## src/rtl/beta_pkg.sv

```systemverilog
// Shared definitions for the BETA multi-cycle controller: opcodes, state and
// class encodings, write-data select codes and a small opcode classifier.
package beta_pkg;

    localparam logic [5:0] OP_LD         = 6'h18;
    localparam logic [5:0] OP_ST         = 6'h19;
    localparam logic [5:0] OP_JMP        = 6'h1B;
    localparam logic [5:0] OP_BEQ        = 6'h1C;
    localparam logic [5:0] OP_BNE        = 6'h1D;
    localparam logic [5:0] OP_LDR        = 6'h1F;
    localparam logic [5:0] OP_ALU_REG_LO = 6'h20;
    localparam logic [5:0] OP_ALU_LIT_LO = 6'h30;

    localparam logic [1:0] WDSEL_PC_INC = 2'd0;
    localparam logic [1:0] WDSEL_ALU    = 2'd1;
    localparam logic [1:0] WDSEL_MEM    = 2'd2;

    localparam logic [4:0] R_XP   = 5'd30;
    localparam logic [4:0] R_ZERO = 5'd31;

    typedef enum logic [2:0] {
        ST_FETCH,
        ST_DECODE,
        ST_EXEC,
        ST_MEM,
        ST_WB
    } state_t;

    typedef enum logic [3:0] {
        CLS_ALU_REG,
        CLS_ALU_LIT,
        CLS_LD,
        CLS_ST,
        CLS_LDR,
        CLS_JMP,
        CLS_BEQ,
        CLS_BNE,
        CLS_ILLOP,
        CLS_IRQ
    } op_class_t;

    typedef enum logic [2:0] {
        PC_SEL_INC,
        PC_SEL_BEQ,
        PC_SEL_BNE,
        PC_SEL_JMP,
        PC_SEL_ILLOP,
        PC_SEL_XADDR
    } pc_sel_t;

    function automatic op_class_t classify(input logic [5:0] opcode);
        op_class_t c;
        c = CLS_ILLOP;
        if (opcode >= OP_ALU_LIT_LO)      c = CLS_ALU_LIT;
        else if (opcode >= OP_ALU_REG_LO) c = CLS_ALU_REG;
        else begin
            case (opcode)
                OP_LD:   c = CLS_LD;
                OP_ST:   c = CLS_ST;
                OP_LDR:  c = CLS_LDR;
                OP_JMP:  c = CLS_JMP;
                OP_BEQ:  c = CLS_BEQ;
                OP_BNE:  c = CLS_BNE;
                default: c = CLS_ILLOP;
            endcase
        end
        return c;
    endfunction

endpackage

```

## src/rtl/beta_pc_unit.sv

```systemverilog
// BETA program counter: PC register, supervisor-preserving incrementer and
// the branch / JMP / trap target mux. RADATA is captured in EXEC for use in WB.
module beta_pc_unit
    import beta_pkg::*;
#(
    parameter logic [31:0] RESET_ADDR = 32'h8000_0000,
    parameter logic [31:0] ILLOP_ADDR = 32'h8000_0004,
    parameter logic [31:0] XADDR      = 32'h8000_0008
) (
    input  logic        clk,
    input  logic        rst,
    input  logic        capture,
    input  logic        update,
    input  pc_sel_t     pc_sel,
    input  logic [15:0] lit,
    input  logic [31:0] ra_data,
    output logic [31:0] pc,
    output logic [31:0] pc_inc
);

    logic [31:0] ra_q;
    logic [30:0] br_low;
    logic [31:0] br_target;
    logic [31:0] jmp_target;
    logic [31:0] pc_next;

    assign pc_inc     = {pc[31], pc[30:0] + 31'd4};
    assign br_low     = pc_inc[30:0] + {{13{lit[15]}}, lit, 2'b00};
    assign br_target  = {pc[31], br_low};
    // JMP may drop the supervisor bit but never raise it
    assign jmp_target = {pc[31] & ra_q[31], ra_q[30:2], 2'b00};

    always_comb begin
        pc_next = pc_inc;
        case (pc_sel)
            PC_SEL_BEQ:   if (ra_q == 32'd0) pc_next = br_target;
            PC_SEL_BNE:   if (ra_q != 32'd0) pc_next = br_target;
            PC_SEL_JMP:   pc_next = jmp_target;
            PC_SEL_ILLOP: pc_next = {1'b1, ILLOP_ADDR[30:0]};
            PC_SEL_XADDR: pc_next = {1'b1, XADDR[30:0]};
            default:      pc_next = pc_inc;
        endcase
    end

    always_ff @(posedge clk) begin
        if (rst) begin
            pc   <= RESET_ADDR;
            ra_q <= 32'd0;
        end else begin
            if (capture) ra_q <= ra_data;
            if (update)  pc   <= pc_next;
        end
    end

endmodule

```

## src/rtl/beta_mc_ctl.sv

```systemverilog
// BETA multi-cycle control sequencer and PC unit wrapper.
// Optional interrupt entry is enabled with the IRQ_SUPPORT_EN macro.
//
// state  | meaning
// FETCH  | IMEM_REQ high until IMEM_ACK, latch instruction
// DECODE | classify opcode, sample IRQ (when enabled)
// EXEC   | capture RADATA for branch/JMP, pick MEM or WB
// MEM    | hold MOE/MWR until DMEM_ACK
// WB     | register-file write (not ST), PC update
module beta_mc_ctl
    import beta_pkg::*;
#(
    parameter logic [31:0] RESET_ADDR = 32'h8000_0000,
    parameter logic [31:0] ILLOP_ADDR = 32'h8000_0004,
    parameter logic [31:0] XADDR      = 32'h8000_0008
) (
    input  logic        CLK,
    input  logic        RESET,
    input  logic        IMEM_ACK,
    input  logic [31:0] IMEM_DATA,
    input  logic        DMEM_ACK,
    input  logic [31:0] RADATA,
    input  logic        IRQ,
    output logic        IMEM_REQ,
    output logic [31:0] PC,
    output logic [31:0] PC_INC,
    output logic [4:0]  RA,
    output logic [4:0]  RB,
    output logic [4:0]  RC,
    output logic        RA2SEL,
    output logic        WASEL,
    output logic        WERF,
    output logic        ASEL,
    output logic        BSEL,
    output logic [31:0] LIT,
    output logic [5:0]  ALUFN,
    output logic [1:0]  WDSEL,
    output logic        MOE,
    output logic        MWR
);

    state_t    state, state_next;
    logic [31:0] ir;
    logic      irq_q;
    op_class_t cls;
    pc_sel_t   pc_sel;
    logic      is_mem;

    always_ff @(posedge CLK) begin
        if (RESET) begin
            state <= ST_FETCH;
            ir    <= 32'd0;
        end else begin
            state <= state_next;
            if (state == ST_FETCH && IMEM_ACK) ir <= IMEM_DATA;
        end
    end

`ifdef IRQ_SUPPORT_EN
    always_ff @(posedge CLK) begin
        if (RESET)                    irq_q <= 1'b0;
        else if (state == ST_DECODE)  irq_q <= IRQ & ~PC[31];
        else if (state == ST_FETCH)   irq_q <= 1'b0;
    end
`else
    logic irq_unused;
    assign irq_unused = IRQ;
    assign irq_q      = 1'b0;
`endif

    assign cls = irq_q ? CLS_IRQ : classify(ir[31:26]);
    assign RA  = ir[20:16];
    assign RB  = ir[15:11];
    assign RC  = ir[25:21];
    assign LIT = {{16{ir[15]}}, ir[15:0]};

    always_comb begin
        state_next = state;
        IMEM_REQ   = 1'b0;
        WERF       = 1'b0;
        MOE        = 1'b0;
        MWR        = 1'b0;
        RA2SEL     = 1'b0;
        WASEL      = 1'b0;
        ASEL       = 1'b0;
        BSEL       = 1'b0;
        ALUFN      = 6'd0;
        WDSEL      = WDSEL_PC_INC;
        pc_sel     = PC_SEL_INC;
        is_mem     = 1'b0;

        // selects stay low while fetching so a stale IR never leaks out
        if (state != ST_FETCH) begin
            case (cls)
                CLS_ALU_REG: begin ALUFN = ir[31:26]; WDSEL = WDSEL_ALU; end
                CLS_ALU_LIT: begin ALUFN = ir[31:26]; BSEL = 1'b1; WDSEL = WDSEL_ALU; end
                CLS_LD:      begin BSEL = 1'b1; WDSEL = WDSEL_MEM; is_mem = 1'b1; end
                CLS_LDR:     begin ASEL = 1'b1; BSEL = 1'b1; WDSEL = WDSEL_MEM; is_mem = 1'b1; end
                CLS_ST:      begin BSEL = 1'b1; RA2SEL = 1'b1; is_mem = 1'b1; end
                CLS_JMP:     pc_sel = PC_SEL_JMP;
                CLS_BEQ:     pc_sel = PC_SEL_BEQ;
                CLS_BNE:     pc_sel = PC_SEL_BNE;
                CLS_ILLOP:   begin WASEL = 1'b1; pc_sel = PC_SEL_ILLOP; end
                CLS_IRQ:     begin WASEL = 1'b1; pc_sel = PC_SEL_XADDR; end
                default:     ;
            endcase
        end

        case (state)
            ST_FETCH: begin
                IMEM_REQ = ~RESET;
                if (IMEM_ACK) state_next = ST_DECODE;
            end
            ST_DECODE: state_next = ST_EXEC;
            ST_EXEC:   state_next = is_mem ? ST_MEM : ST_WB;
            ST_MEM: begin
                MOE = (cls == CLS_LD) || (cls == CLS_LDR);
                MWR = (cls == CLS_ST);
                if (DMEM_ACK) state_next = ST_WB;
            end
            ST_WB: begin
                WERF       = (cls != CLS_ST);
                state_next = ST_FETCH;
            end
            default: state_next = ST_FETCH;
        endcase
    end

    beta_pc_unit #(
        .RESET_ADDR (RESET_ADDR),
        .ILLOP_ADDR (ILLOP_ADDR),
        .XADDR      (XADDR)
    ) u_pc (
        .clk     (CLK),
        .rst     (RESET),
        .capture (state == ST_EXEC),
        .update  (state == ST_WB),
        .pc_sel  (pc_sel),
        .lit     (ir[15:0]),
        .ra_data (RADATA),
        .pc      (PC),
        .pc_inc  (PC_INC)
    );

endmodule

```

## config.mk

```make
export PLATFORM = asap7
export DESIGN_NAME = beta_mc_ctl
export DESIGN_NICKNAME = d
export VERILOG_FILES = /design/src/rtl/beta_pkg.sv /design/src/rtl/beta_pc_unit.sv /design/src/rtl/beta_mc_ctl.sv
export SDC_FILE = /design/constraint.sdc
export NUM_CORES = 1
export LEC_CHECK = 0
export ABC_AREA = 1
export BUFFER_PORTS_ARGS = -buffer_cell BUFx2_ASAP7_75t_R
export CORE_ASPECT_RATIO = 0.6
export CORE_MARGIN = 1
export CORE_UTILIZATION = 55
export CORNER = TC
export CTS_BUF_LIST = BUFx4_ASAP7_75t_R BUFx8_ASAP7_75t_R
export DETAILED_ROUTE_END_ITERATION = 10
export GPL_TIMING_DRIVEN = 0
export PLACE_DENSITY = 0.81
export SLEW_MARGIN = 25
export SYNTH_ARGS = -nofsm -noshare
export SYNTH_HDL_FRONTEND = slang
export SYNTH_SLANG_ARGS = --single-unit
```

## constraint.sdc

```tcl
# times in ps, capacitances in fF
create_clock -name CLK -period 975 [get_ports CLK]
set_input_delay 146.25 -clock CLK [delete_from_list [all_inputs] [get_ports CLK]]
set_output_delay 146.25 -clock CLK [all_outputs]
set_load 2 [all_outputs]
```

==> impl_metrics.yaml, run 1 <==
job:
  drv_cap: 0
cts:
  cts_hold_buf: 0
  cts_tree: "built"
  insertion_delay_ps: 71
  clockBufferDepth: 2
  cts-root-buf: "BUFx4"
  htree_levels: 3
  ctsResizeCount: 0
  postCtsSetupBuffers: 0
  numCtsBuffers: 9
  clock-sinks: 97
  clkTransAtPathRegs_ps: 32
hold_path:
  hp-class: "reg -> reg"
  min_path_cells: 2
  min_to: "u_pc.pc[30]"
  hp-start: "u_pc.pc[30]"
sta:
  rsz0062_at_grt: "no"
  worstMarginPinSlew_ps: 109
  period_minus_slack_ps: 562
  finalSetupTns_ps: 0
  drv_slew: 0
  fmaxAchievable_mhz: 1780
  hold_viol: 0
  max-slew-margin-rel: 0.661
  min_period_over_period: 0.577
  skew_ps: 6.08
  finalSetupViolCount: 0
floorplanning:
  die-area_um2: 297
  ios: 196
  fp.dieW_um: 21.6
  start_util: 0.559
  core-area_um2: 227
  die_height_um: 13.8
  rows: 43
critical_path:
  cpPeakStageDelay_ps: 63
  start_kind: "flop"
  path_cells: "BUFx6f -> NOR2x2 -> NAND2x2 -> NOR2x2 -> NAND3x2 -> NOR2x1 -> NAND3x1 -> XOR2x2 -> INVx1 -> BUFx2"
  slowest_stage: "DFFHQNx1"
  critPathArrivalTime_ps: 416
  cp.required_ps: 829
  r2r_slack_ps: 489
  endpoint_kind: "primary output"
  worstPathMaxFanout: 6
  r2r_end: "u_pc.pc[26]"
  critical_path_class: "reg -> out"
  reg2reg_from: "u_pc.pc[2]"
  crit_top_cell: "NOR2x2"
  reg2regPathDepth: 18
run_status:
  status: "finished, final reports clean"
global_route:
  first_global_vias: 9409
  grt_max_degree: 28
  overflow: 0
  grt_pass1_wl_um: 4970
  grt.total_usage: 0.134
routing:
  wl_um: 3290
  drt-pass1-iter-count: 4
  drc: 0
  initialDrtViolationCount: 234
  postRouteAntennaNets: 0
  vias: 10600
  wire_per_inst_um: 2.31
  vias_per_cell: 7.47
power:
  power_leakage_nw: 139
  ir_drop_mv: 1.68
  power_mw: 0.380
  power_density_nw_per_um2: 2620
synth:
  synth_area_um2: 127
  syn_inst: 1131
  yosys_warnings: 1
  synth-seq-cells: 97
  syn_avg_cell_area_um2: 0.112
  seq_area_frac_synth: 0.223
  synth.distinct_cells: 39
place:
  dp_hpwl_um: 2810
  port_buffers: 190
  gp_congestion: 0.629
finish:
  final_cell_mix: "BUFx2 (278), INVx1 (172), NAND2x1 (125)"
  seq_area_um2: 28.3
  syn_to_final_growth_pct: 14.6
  drive_gt1_frac: 0.409
  antenna_cells: 0
  multiInputGateArea_um2: 83.0
  finish.utilization: 0.641
  num-nets-final: 1406
  num-fill-cells: 1266
  final_common_cell: "BUFx2"
[metrics by stage]
step	cell area [µm²]	instances	setup WS [ps]	hold WS, ps
3_5_place_dp	143	1410	495	66.6
5_1_grt	145	1425	396	69.2
3_3_place_gp	143	1410	497	66.6
6_report	145	1425	413	66.0
2_1_floorplan	127	1134	525	64.5
4_1_cts	145	1425	415	65.9
[Yosys cell counts]
| master | n | share of area |
|---|---|---|
| AO21x2 | 1 | 0.00080 |
| AOI22x1 | 1 | 0.0011 |
| NOR3x2 | 2 | 0.0046 |
| AND2x4 | 1 | 0.0011 |
| OA21x2 | 75 | 0.060 |
| BUFx2 | 88 | 0.051 |
| TIELOx1 | 1 | 0.00034 |
| AO221x1 | 4 | 0.0046 |
| NAND2x1 | 125 | 0.086 |
| BUFx4f | 2 | 0.0018 |
| DFFHQNx1 | 97 | 0.22 |
| AND3x1 | 14 | 0.0097 |
| NOR3x1 | 7 | 0.0088 |
| INVx4 | 1 | 0.00069 |
| NAND2x2 | 17 | 0.020 |
| AND4x1 | 19 | 0.015 |
| OR3x1 | 14 | 0.0097 |
| XOR2x2 | 29 | 0.037 |
| AO32x1 | 1 | 0.00092 |
| AND5x1 | 3 | 0.0028 |
| AND2x2 | 33 | 0.023 |
| MAJx2 | 1 | 0.0010 |
| INVx2 | 11 | 0.0051 |
| OR2x2 | 3 | 0.0021 |
| NOR2x2 | 24 | 0.028 |
| NAND3x1 | 18 | 0.023 |
| FAx1 | 2 | 0.0032 |
| NOR2x1 | 84 | 0.058 |
| AO21x1 | 55 | 0.038 |
| AOI221x1 | 14 | 0.023 |
| NAND3x2 | 4 | 0.0092 |
| BUFx6f | 1 | 0.0011 |
| OA211x2 | 43 | 0.040 |
| BUFx3 | 6 | 0.0041 |
| AOI211x1 | 1 | 0.0014 |
| OR4x1 | 2 | 0.0016 |
| AOI21x1 | 91 | 0.084 |
| INVx1 | 172 | 0.059 |
| OAI21x1 | 64 | 0.059 |
[registers in the layout, indices dropped and copies added, names as in the netlist]
register,flops
u_pc.pc,30
u_pc.ra_q,32
ir,32
state,3
[power by group]
group / switching [mW] / internal, mW
Sequential: 0.0129 / 0.137
Clock: 0.0481 / 0.0217
Combinational: 0.0893 / 0.0712
[area by class of cell]
cell class              instances  area share
tie cells                       4     0.00120
plain buffers                  97      0.0503
well taps                      86      0.0172
clock inverters                 6     0.00772
inverters                     184      0.0567
clock buffers                   9     0.00632
repair buffers                190      0.0952
multi-input cells             752       0.571
flip-flops and latches         97       0.195
[cell families after synthesis]
logic type / after synthesis / share of synthesized area
simple gates: 370 / 0.302
compound gates: 350 / 0.312
buf+inv: 281 / 0.123
flops: 97 / 0.223
xor+xnor: 29 / 0.0367
fa+ha+maj: 3 / 0.00425
other cells: 1 / 0.000345
[per-layer routing]
metal / part of all wire / track usage / vias up / wire [µm]
M5: 0.033 / 0.0315 / 0 / 109
M6: 0 / 0 / 0 / 0
M7: 0 / 0 / - / 0
M2: 0.37 / 0.343 / 5485 / 1230
M3: 0.39 / 0.212 / 948 / 1290
M4: 0.20 / 0.0793 / 154 / 664
M1: - / - / 4051 / -
[worst max path at each step]
stage	from	to	slack [ps]	depth (start not counted)
finish	u_pc.pc[2]	PC_INC[30]	413	10
detailed placement	u_pc.pc[2]	PC_INC[30]	495	10
global placement	u_pc.pc[2]	PC_INC[30]	497	10
global route	u_pc.pc[2]	PC_INC[30]	396	10
floorplan	u_pc.pc[2]	u_pc.pc[24]	525	19
CTS	u_pc.pc[2]	PC_INC[30]	415	10
[worst max-delay path: cells and delay by family, from the launching register on]
| kind | cells | cell delay [ps] |
|---|---|---|
| XOR/XNOR | 1 | 38 |
| AND/OR/NAND/NOR | 6 | 185 |
| buffers and inverters | 3 | 56 |
| flip-flops | 1 | 63 |
Power figures use the tool's default switching activity.
==> run 2: changes to the inputs <==
- ABC_AREA: 1 -> 0
- clock period: 975 -> 586 ps (I/O delays scaled with it)
==> run 2 against run 1 <==
  * Clock-buffer cell count is the same
  * Power up 71%
  * Setup slack got worse by 400 ps
  * Non-clock buffer count grew 42
  * Global-route usage up 1.2 points
  * Design area down 4.6%
  * Core utilization grew 2.0 points
  * Largest cell class unchanged
==> impl_metrics.yaml, run 2 <==
run_status:
  status: "finished, final reports clean"
power:
  p_switching_mw: 0.248
  p_int_mw: 0.403
  power_mw: 0.651
  power_frac_comb: 0.442
  p_sw_frac: 0.381
  power_density_nw_per_um2: 4690
  ir_drop_mv: 2.36
  power_leakage_nw: 138
  p_seq_frac: 0.378
  clockPowerShare: 0.180
finish:
  final_cell_mix: "BUFx2 (312), DFFHQNx1 (97), INVx1 (96)"
  reg_top3: "ir: 32 flops, u_pc.ra_q: 32 flops, u_pc.pc: 30 flops"
  antenna_cells: 0
  syn_to_final_growth_pct: 16.5
  drive_gt1_frac: 0.497
  num-fill-cells: 1178
  final_common_cell: "BUFx2"
  num-nets-final: 1299
critical_path:
  endpoint_kind: "primary output"
  start_kind: "flop"
  cp.required_ps: 498
  reg2regPathDepth: 15
  worstPathMaxFanout: 8
  critPathArrivalTime_ps: 487
  critical_path_class: "reg -> out"
cts:
  htree_levels: 3
  clock-sinks: 97
  numCtsBuffers: 9
  cts_hold_buf: 0
  cts_tree: "built"
  insertion_delay_ps: 72
  clockBufferDepth: 2
  cts-root-buf: "BUFx4"
  clkTransAtPathRegs_ps: 33
floorplanning:
  core-area_um2: 210
  ios: 196
  rows: 41
  start_util: 0.567
  die-area_um2: 281
  fp.dieW_um: 21.0
  die_height_um: 13.4
synth:
  syn_inst: 1013
  syn_avg_cell_area_um2: 0.118
  async_reset_ff_frac: 0
  synth_flop_cell: "DFFHQNx1"
  yosys_warnings: 1
  synth_area_leaders: "DFFHQNx1 (24%), OA211x2 (8.9%), BUFx2 (7.5%), NAND2x1 (5.6%), AO21x1 (5.4%)"
  seq_area_frac_synth: 0.238
  yosysTopAreaCell: "DFFHQNx1"
  synth.distinct_cells: 46
  synth.most_common_cell: "BUFx2"
  synth_common_cells: "BUFx2 (122), DFFHQNx1 (97), INVx1 (96)"
  synth-seq-cells: 97
  yosysTopAreaCellShare: 0.238
  synth_area_um2: 119
routing:
  vias: 10900
  drt-pass1-iter-count: 4
  postRouteAntennaNets: 0
  initialDrtViolationCount: 307
  wl_um: 3480
  drc: 0
  vias_per_cell: 8.31
  wire_per_inst_um: 2.65
global_route:
  overflow: 0
  grt.total_usage: 0.146
  first_global_vias: 9369
  grt_pass1_wl_um: 5070
  grt_max_degree: 28
place:
  gp_congestion: 0.661
  dp_hpwl_um: 2760
  port_buffers: 190
sta:
  hold_viol: 0
  drv_slew: 0
  max-slew-margin-rel: 0.685
  finalSetupTns_ps: 0
  period_minus_slack_ps: 575
  min_period_over_period: 0.982
  worstMarginPinSlew_ps: 101
  fmaxAchievable_mhz: 1740
  finalSetupViolCount: 0
  skew_ps: 6.27
  rsz0062_at_grt: "no"
  finalHoldWorstSlack_ps: 44.0
hold_path:
  hp-class: "in -> reg"
  min_path_cells: 2
job:
  drv_cap: 0
run 2: final timing paths:
path                       to     startpoint  slack (ps)
setup / recovery   PC_INC[24]     u_pc.pc[4]          11
hold / removal         ir[22]  IMEM_DATA[22]          44
setup reg to reg  u_pc.pc[27]     u_pc.pc[4]          12
hold reg to reg   u_pc.pc[31]    u_pc.pc[31]          74
run 2: kinds of logic (layout without fill, tap and decap cells):
logic type               after synthesis  count (layout)  synth area share
AND/OR/NAND/NOR                      313             313             0.249
XOR/XNOR                              46              46            0.0620
buffers and inverters                230             447             0.120
adder cells (fa/ha/maj)                7               7           0.00894
AO/OA/AOI/OAI                        319             319             0.322
other                                  1               4          0.000367
flip-flops                            97              97             0.238
run 2: repair_timing:
item	CTS	global route
resized for setup	0	5
endpoints found under the hold margin	0	0
endpoints found under the setup margin	0	7
setup buffers	0	11
run 2: power groups by stage:
stage          clock network (mW)  registers (mW)  logic (mW)
5_1_grt                     0.121           0.247       0.299
2_1_floorplan                   0           0.251       0.224
3_3_place_gp                    0           0.254       0.281
6_report                    0.117           0.246       0.288
3_5_place_dp                    0           0.255       0.284
4_1_cts                     0.116           0.246       0.285
run 2: worst max-delay path: stages, from the launching register on:
cell,delay [ps]
DFFHQNx1,58
BUFx6f,24
OR4x1,40
BUFx6f,24
OR3x2,50
OR5x1,56
BUFx6f,24
OR4x2,54
XNOR2x2,40
INVx3,13
BUFx2,24
run 2: area by class of cell:
cell class	instances	area, µm²	area share
timing repair buffer	201	14.8	0.107
clock buffer	9	0.919	0.00662
inverter	102	4.61	0.0332
sequential	97	28.3	0.204
clock inverter	7	1.20	0.00862
tap	82	2.39	0.0172
multi-input combinational	685	76.7	0.553
buffer	128	9.65	0.0696
tie	4	0.175	0.00126
run 2: layer usage:
| metal | vias to the layer above | routed length, µm | GRT usage | part of all wire |
|---|---|---|---|---|
| M1 | 3982 | - | - | - |
| M2 | 5694 | 1290 | 0.375 | 0.37 |
| M3 | 1094 | 1370 | 0.239 | 0.39 |
| M4 | 159 | 688 | 0.0746 | 0.20 |
| M5 | 4 | 126 | 0.0355 | 0.036 |
| M6 | 0 | 5 | 0 | 0.0014 |
| M7 | - | 0 | 0 | 0 |
run 2: metrics by stage:
| step | std cells | utilization | cell area (µm²) | setup slack (ps) |
|---|---|---|---|---|
| after floorplan | 1016 | - | 119 | 40.4 |
| after global placement | 1288 | 0.645 | 135 | 11.1 |
| after detailed placement | 1288 | 0.645 | 135 | 7.86 |
| after CTS | 1304 | 0.655 | 138 | 5.79 |
| after global routing | 1315 | 0.661 | 139 | 1.17 |
| final | 1315 | 0.661 | 139 | 10.6 |
==> run 3: changes to the inputs <==
- CORE_UTILIZATION: 55 -> 58
- PLACE_DENSITY: 0.81 -> 0.85
==> run 3 against run 2 <==
  * Sequential power about the same
  * Wire length decreased by 0.95%
  * Clock-buffer cell count increased by 1
  * Sequential share of layout area increased by 0.075 points
  * Die area decreased by 4.6%
  * Largest cell class unchanged
==> impl_metrics.yaml, run 3 (same netlist as run 2, synthesis figures left out) <==
routing:
  drc: 0
  initialDrtViolationCount: 413
  drt-pass1-iter-count: 4
  vias: 11000
  wire_per_inst_um: 2.64
  postRouteAntennaNets: 0
  vias_per_cell: 8.44
  wl_um: 3450
power:
  ir_drop_mv: 1.95
  power_density_nw_per_um2: 4710
  power_leakage_nw: 137
critical_path:
  crit_cells: 9
  endpoint_kind: "primary output"
  worstPathMaxFanout: 8
  path_buf_inv: 3
  reg2regPathDepth: 15
  cpPeakStageDelay_ps: 64
  path_cells: "BUFx6f -> OR4x1 -> BUFx6f -> OR3x2 -> OR4x2 -> OR4x1 -> NOR2x1 -> XNOR2x2 -> BUFx2"
  cp.required_ps: 498
  critical_path_class: "reg -> out"
  crit_family: "simple AND/OR/NAND/NOR gates"
  critPathArrivalTime_ps: 488
  slowest_stage: "OR4x2"
  start_kind: "flop"
cts:
  clkTransAtPathRegs_ps: 33
  cts_tree: "built"
  clockBufferDepth: 2
  cts-root-buf: "BUFx4"
  insertion_delay_ps: 71
  numCtsBuffers: 9
  clock-sinks: 97
  htree_levels: 3
job:
  drv_cap: 0
finish:
  num-nets-final: 1294
  syn_to_final_growth_pct: 16.1
  final_common_cell: "BUFx2"
  antenna_cells: 0
  final_cell_mix: "BUFx2 (312), DFFHQNx1 (97), INVx1 (96)"
  finish.utilization: 0.693
  reg_top3: "ir: 32 flops, u_pc.ra_q: 32 flops, u_pc.pc: 30 flops"
  drive_gt1_frac: 0.495
sta:
  rsz0062_at_grt: "no"
  finalSetupTns_ps: 0
  hold_viol: 0
  finalSetupViolCount: 0
  fmaxAchievable_mhz: 1740
  worstMarginPinSlew_ps: 99.6
  max-slew-margin-rel: 0.689
  skew_ps: 5.90
  period_minus_slack_ps: 576
  drv_slew: 0
  min_period_over_period: 0.982
hold_path:
  hp-class: "in -> reg"
  min_path_cells: 2
floorplanning:
  core-area_um2: 199
  rows: 40
  ios: 196
  die_height_um: 13.1
  fp.dieW_um: 20.5
  die-area_um2: 268
  start_util: 0.597
global_route:
  first_global_vias: 9651
  grt.total_usage: 0.152
  overflow: 0
  grt_max_degree: 28
  grt_pass1_wl_um: 5060
place:
  port_buffers: 190
  dp_hpwl_um: 2730
  gp_congestion: 0.649
run_status:
  status: "finished, final reports clean"
==> run 3: stage by stage <==
step	cells	total power [mW]	area (µm²)	setup WS, ps	hold WS, ps
after floorplan	1016	0.475	119	40.4	66.2
after global placement	1286	0.535	135	10.5	73.9
after detailed placement	1286	0.538	135	8.11	74.2
after CTS	1302	0.647	137	5.65	42.6
after global routing	1308	0.666	138	0.426	40.3
final	1308	0.651	138	10.3	43.8
==> run 3: cell type report <==
cell class | count | area (µm²)
Clock inverter | 6 | 1.02
Timing Repair Buffer | 196 | 14.4
Buffer | 128 | 9.65
Sequential cell | 97 | 28.3
Multi-Input combinational cell | 685 | 76.7
Fill cell | 1076 | 61.3
Tie cell | 4 | 0.175
Clock buffer | 10 | 1.09
Inverter | 102 | 4.59
Tap cell | 80 | 2.33
==> run 3: final timing paths <==
path                             startpoint      endpoint  slack (ps)
worst min-delay path              RADATA[1]  u_pc.ra_q[1]          44
worst max-delay path             u_pc.pc[3]    PC_INC[30]          10
worst max register to register   u_pc.pc[3]   u_pc.pc[27]          13
worst min register to register  u_pc.pc[31]   u_pc.pc[31]          74
==> run 3: timing repair <==
action	4_1_cts	5_1_grt
setup buffers	0	6
hold buffers	0	0
setup endpoints to repair	0	6
resized for setup	0	4
==> run 3: power by group <==
group          internal (mW)  total, mW  switching [mW]
sequential             0.228      0.246          0.0187
clock                 0.0400      0.117          0.0775
combinational          0.139      0.288           0.149
total                  0.406      0.651           0.245
==> run 3: routing by layer <==
layer / track usage / routed length [µm]
M2: 0.369 / 1170
M3: 0.261 / 1410
M4: 0.0965 / 768
M5: 0.0255 / 105
M6: 0 / 0
M7: 0 / 0
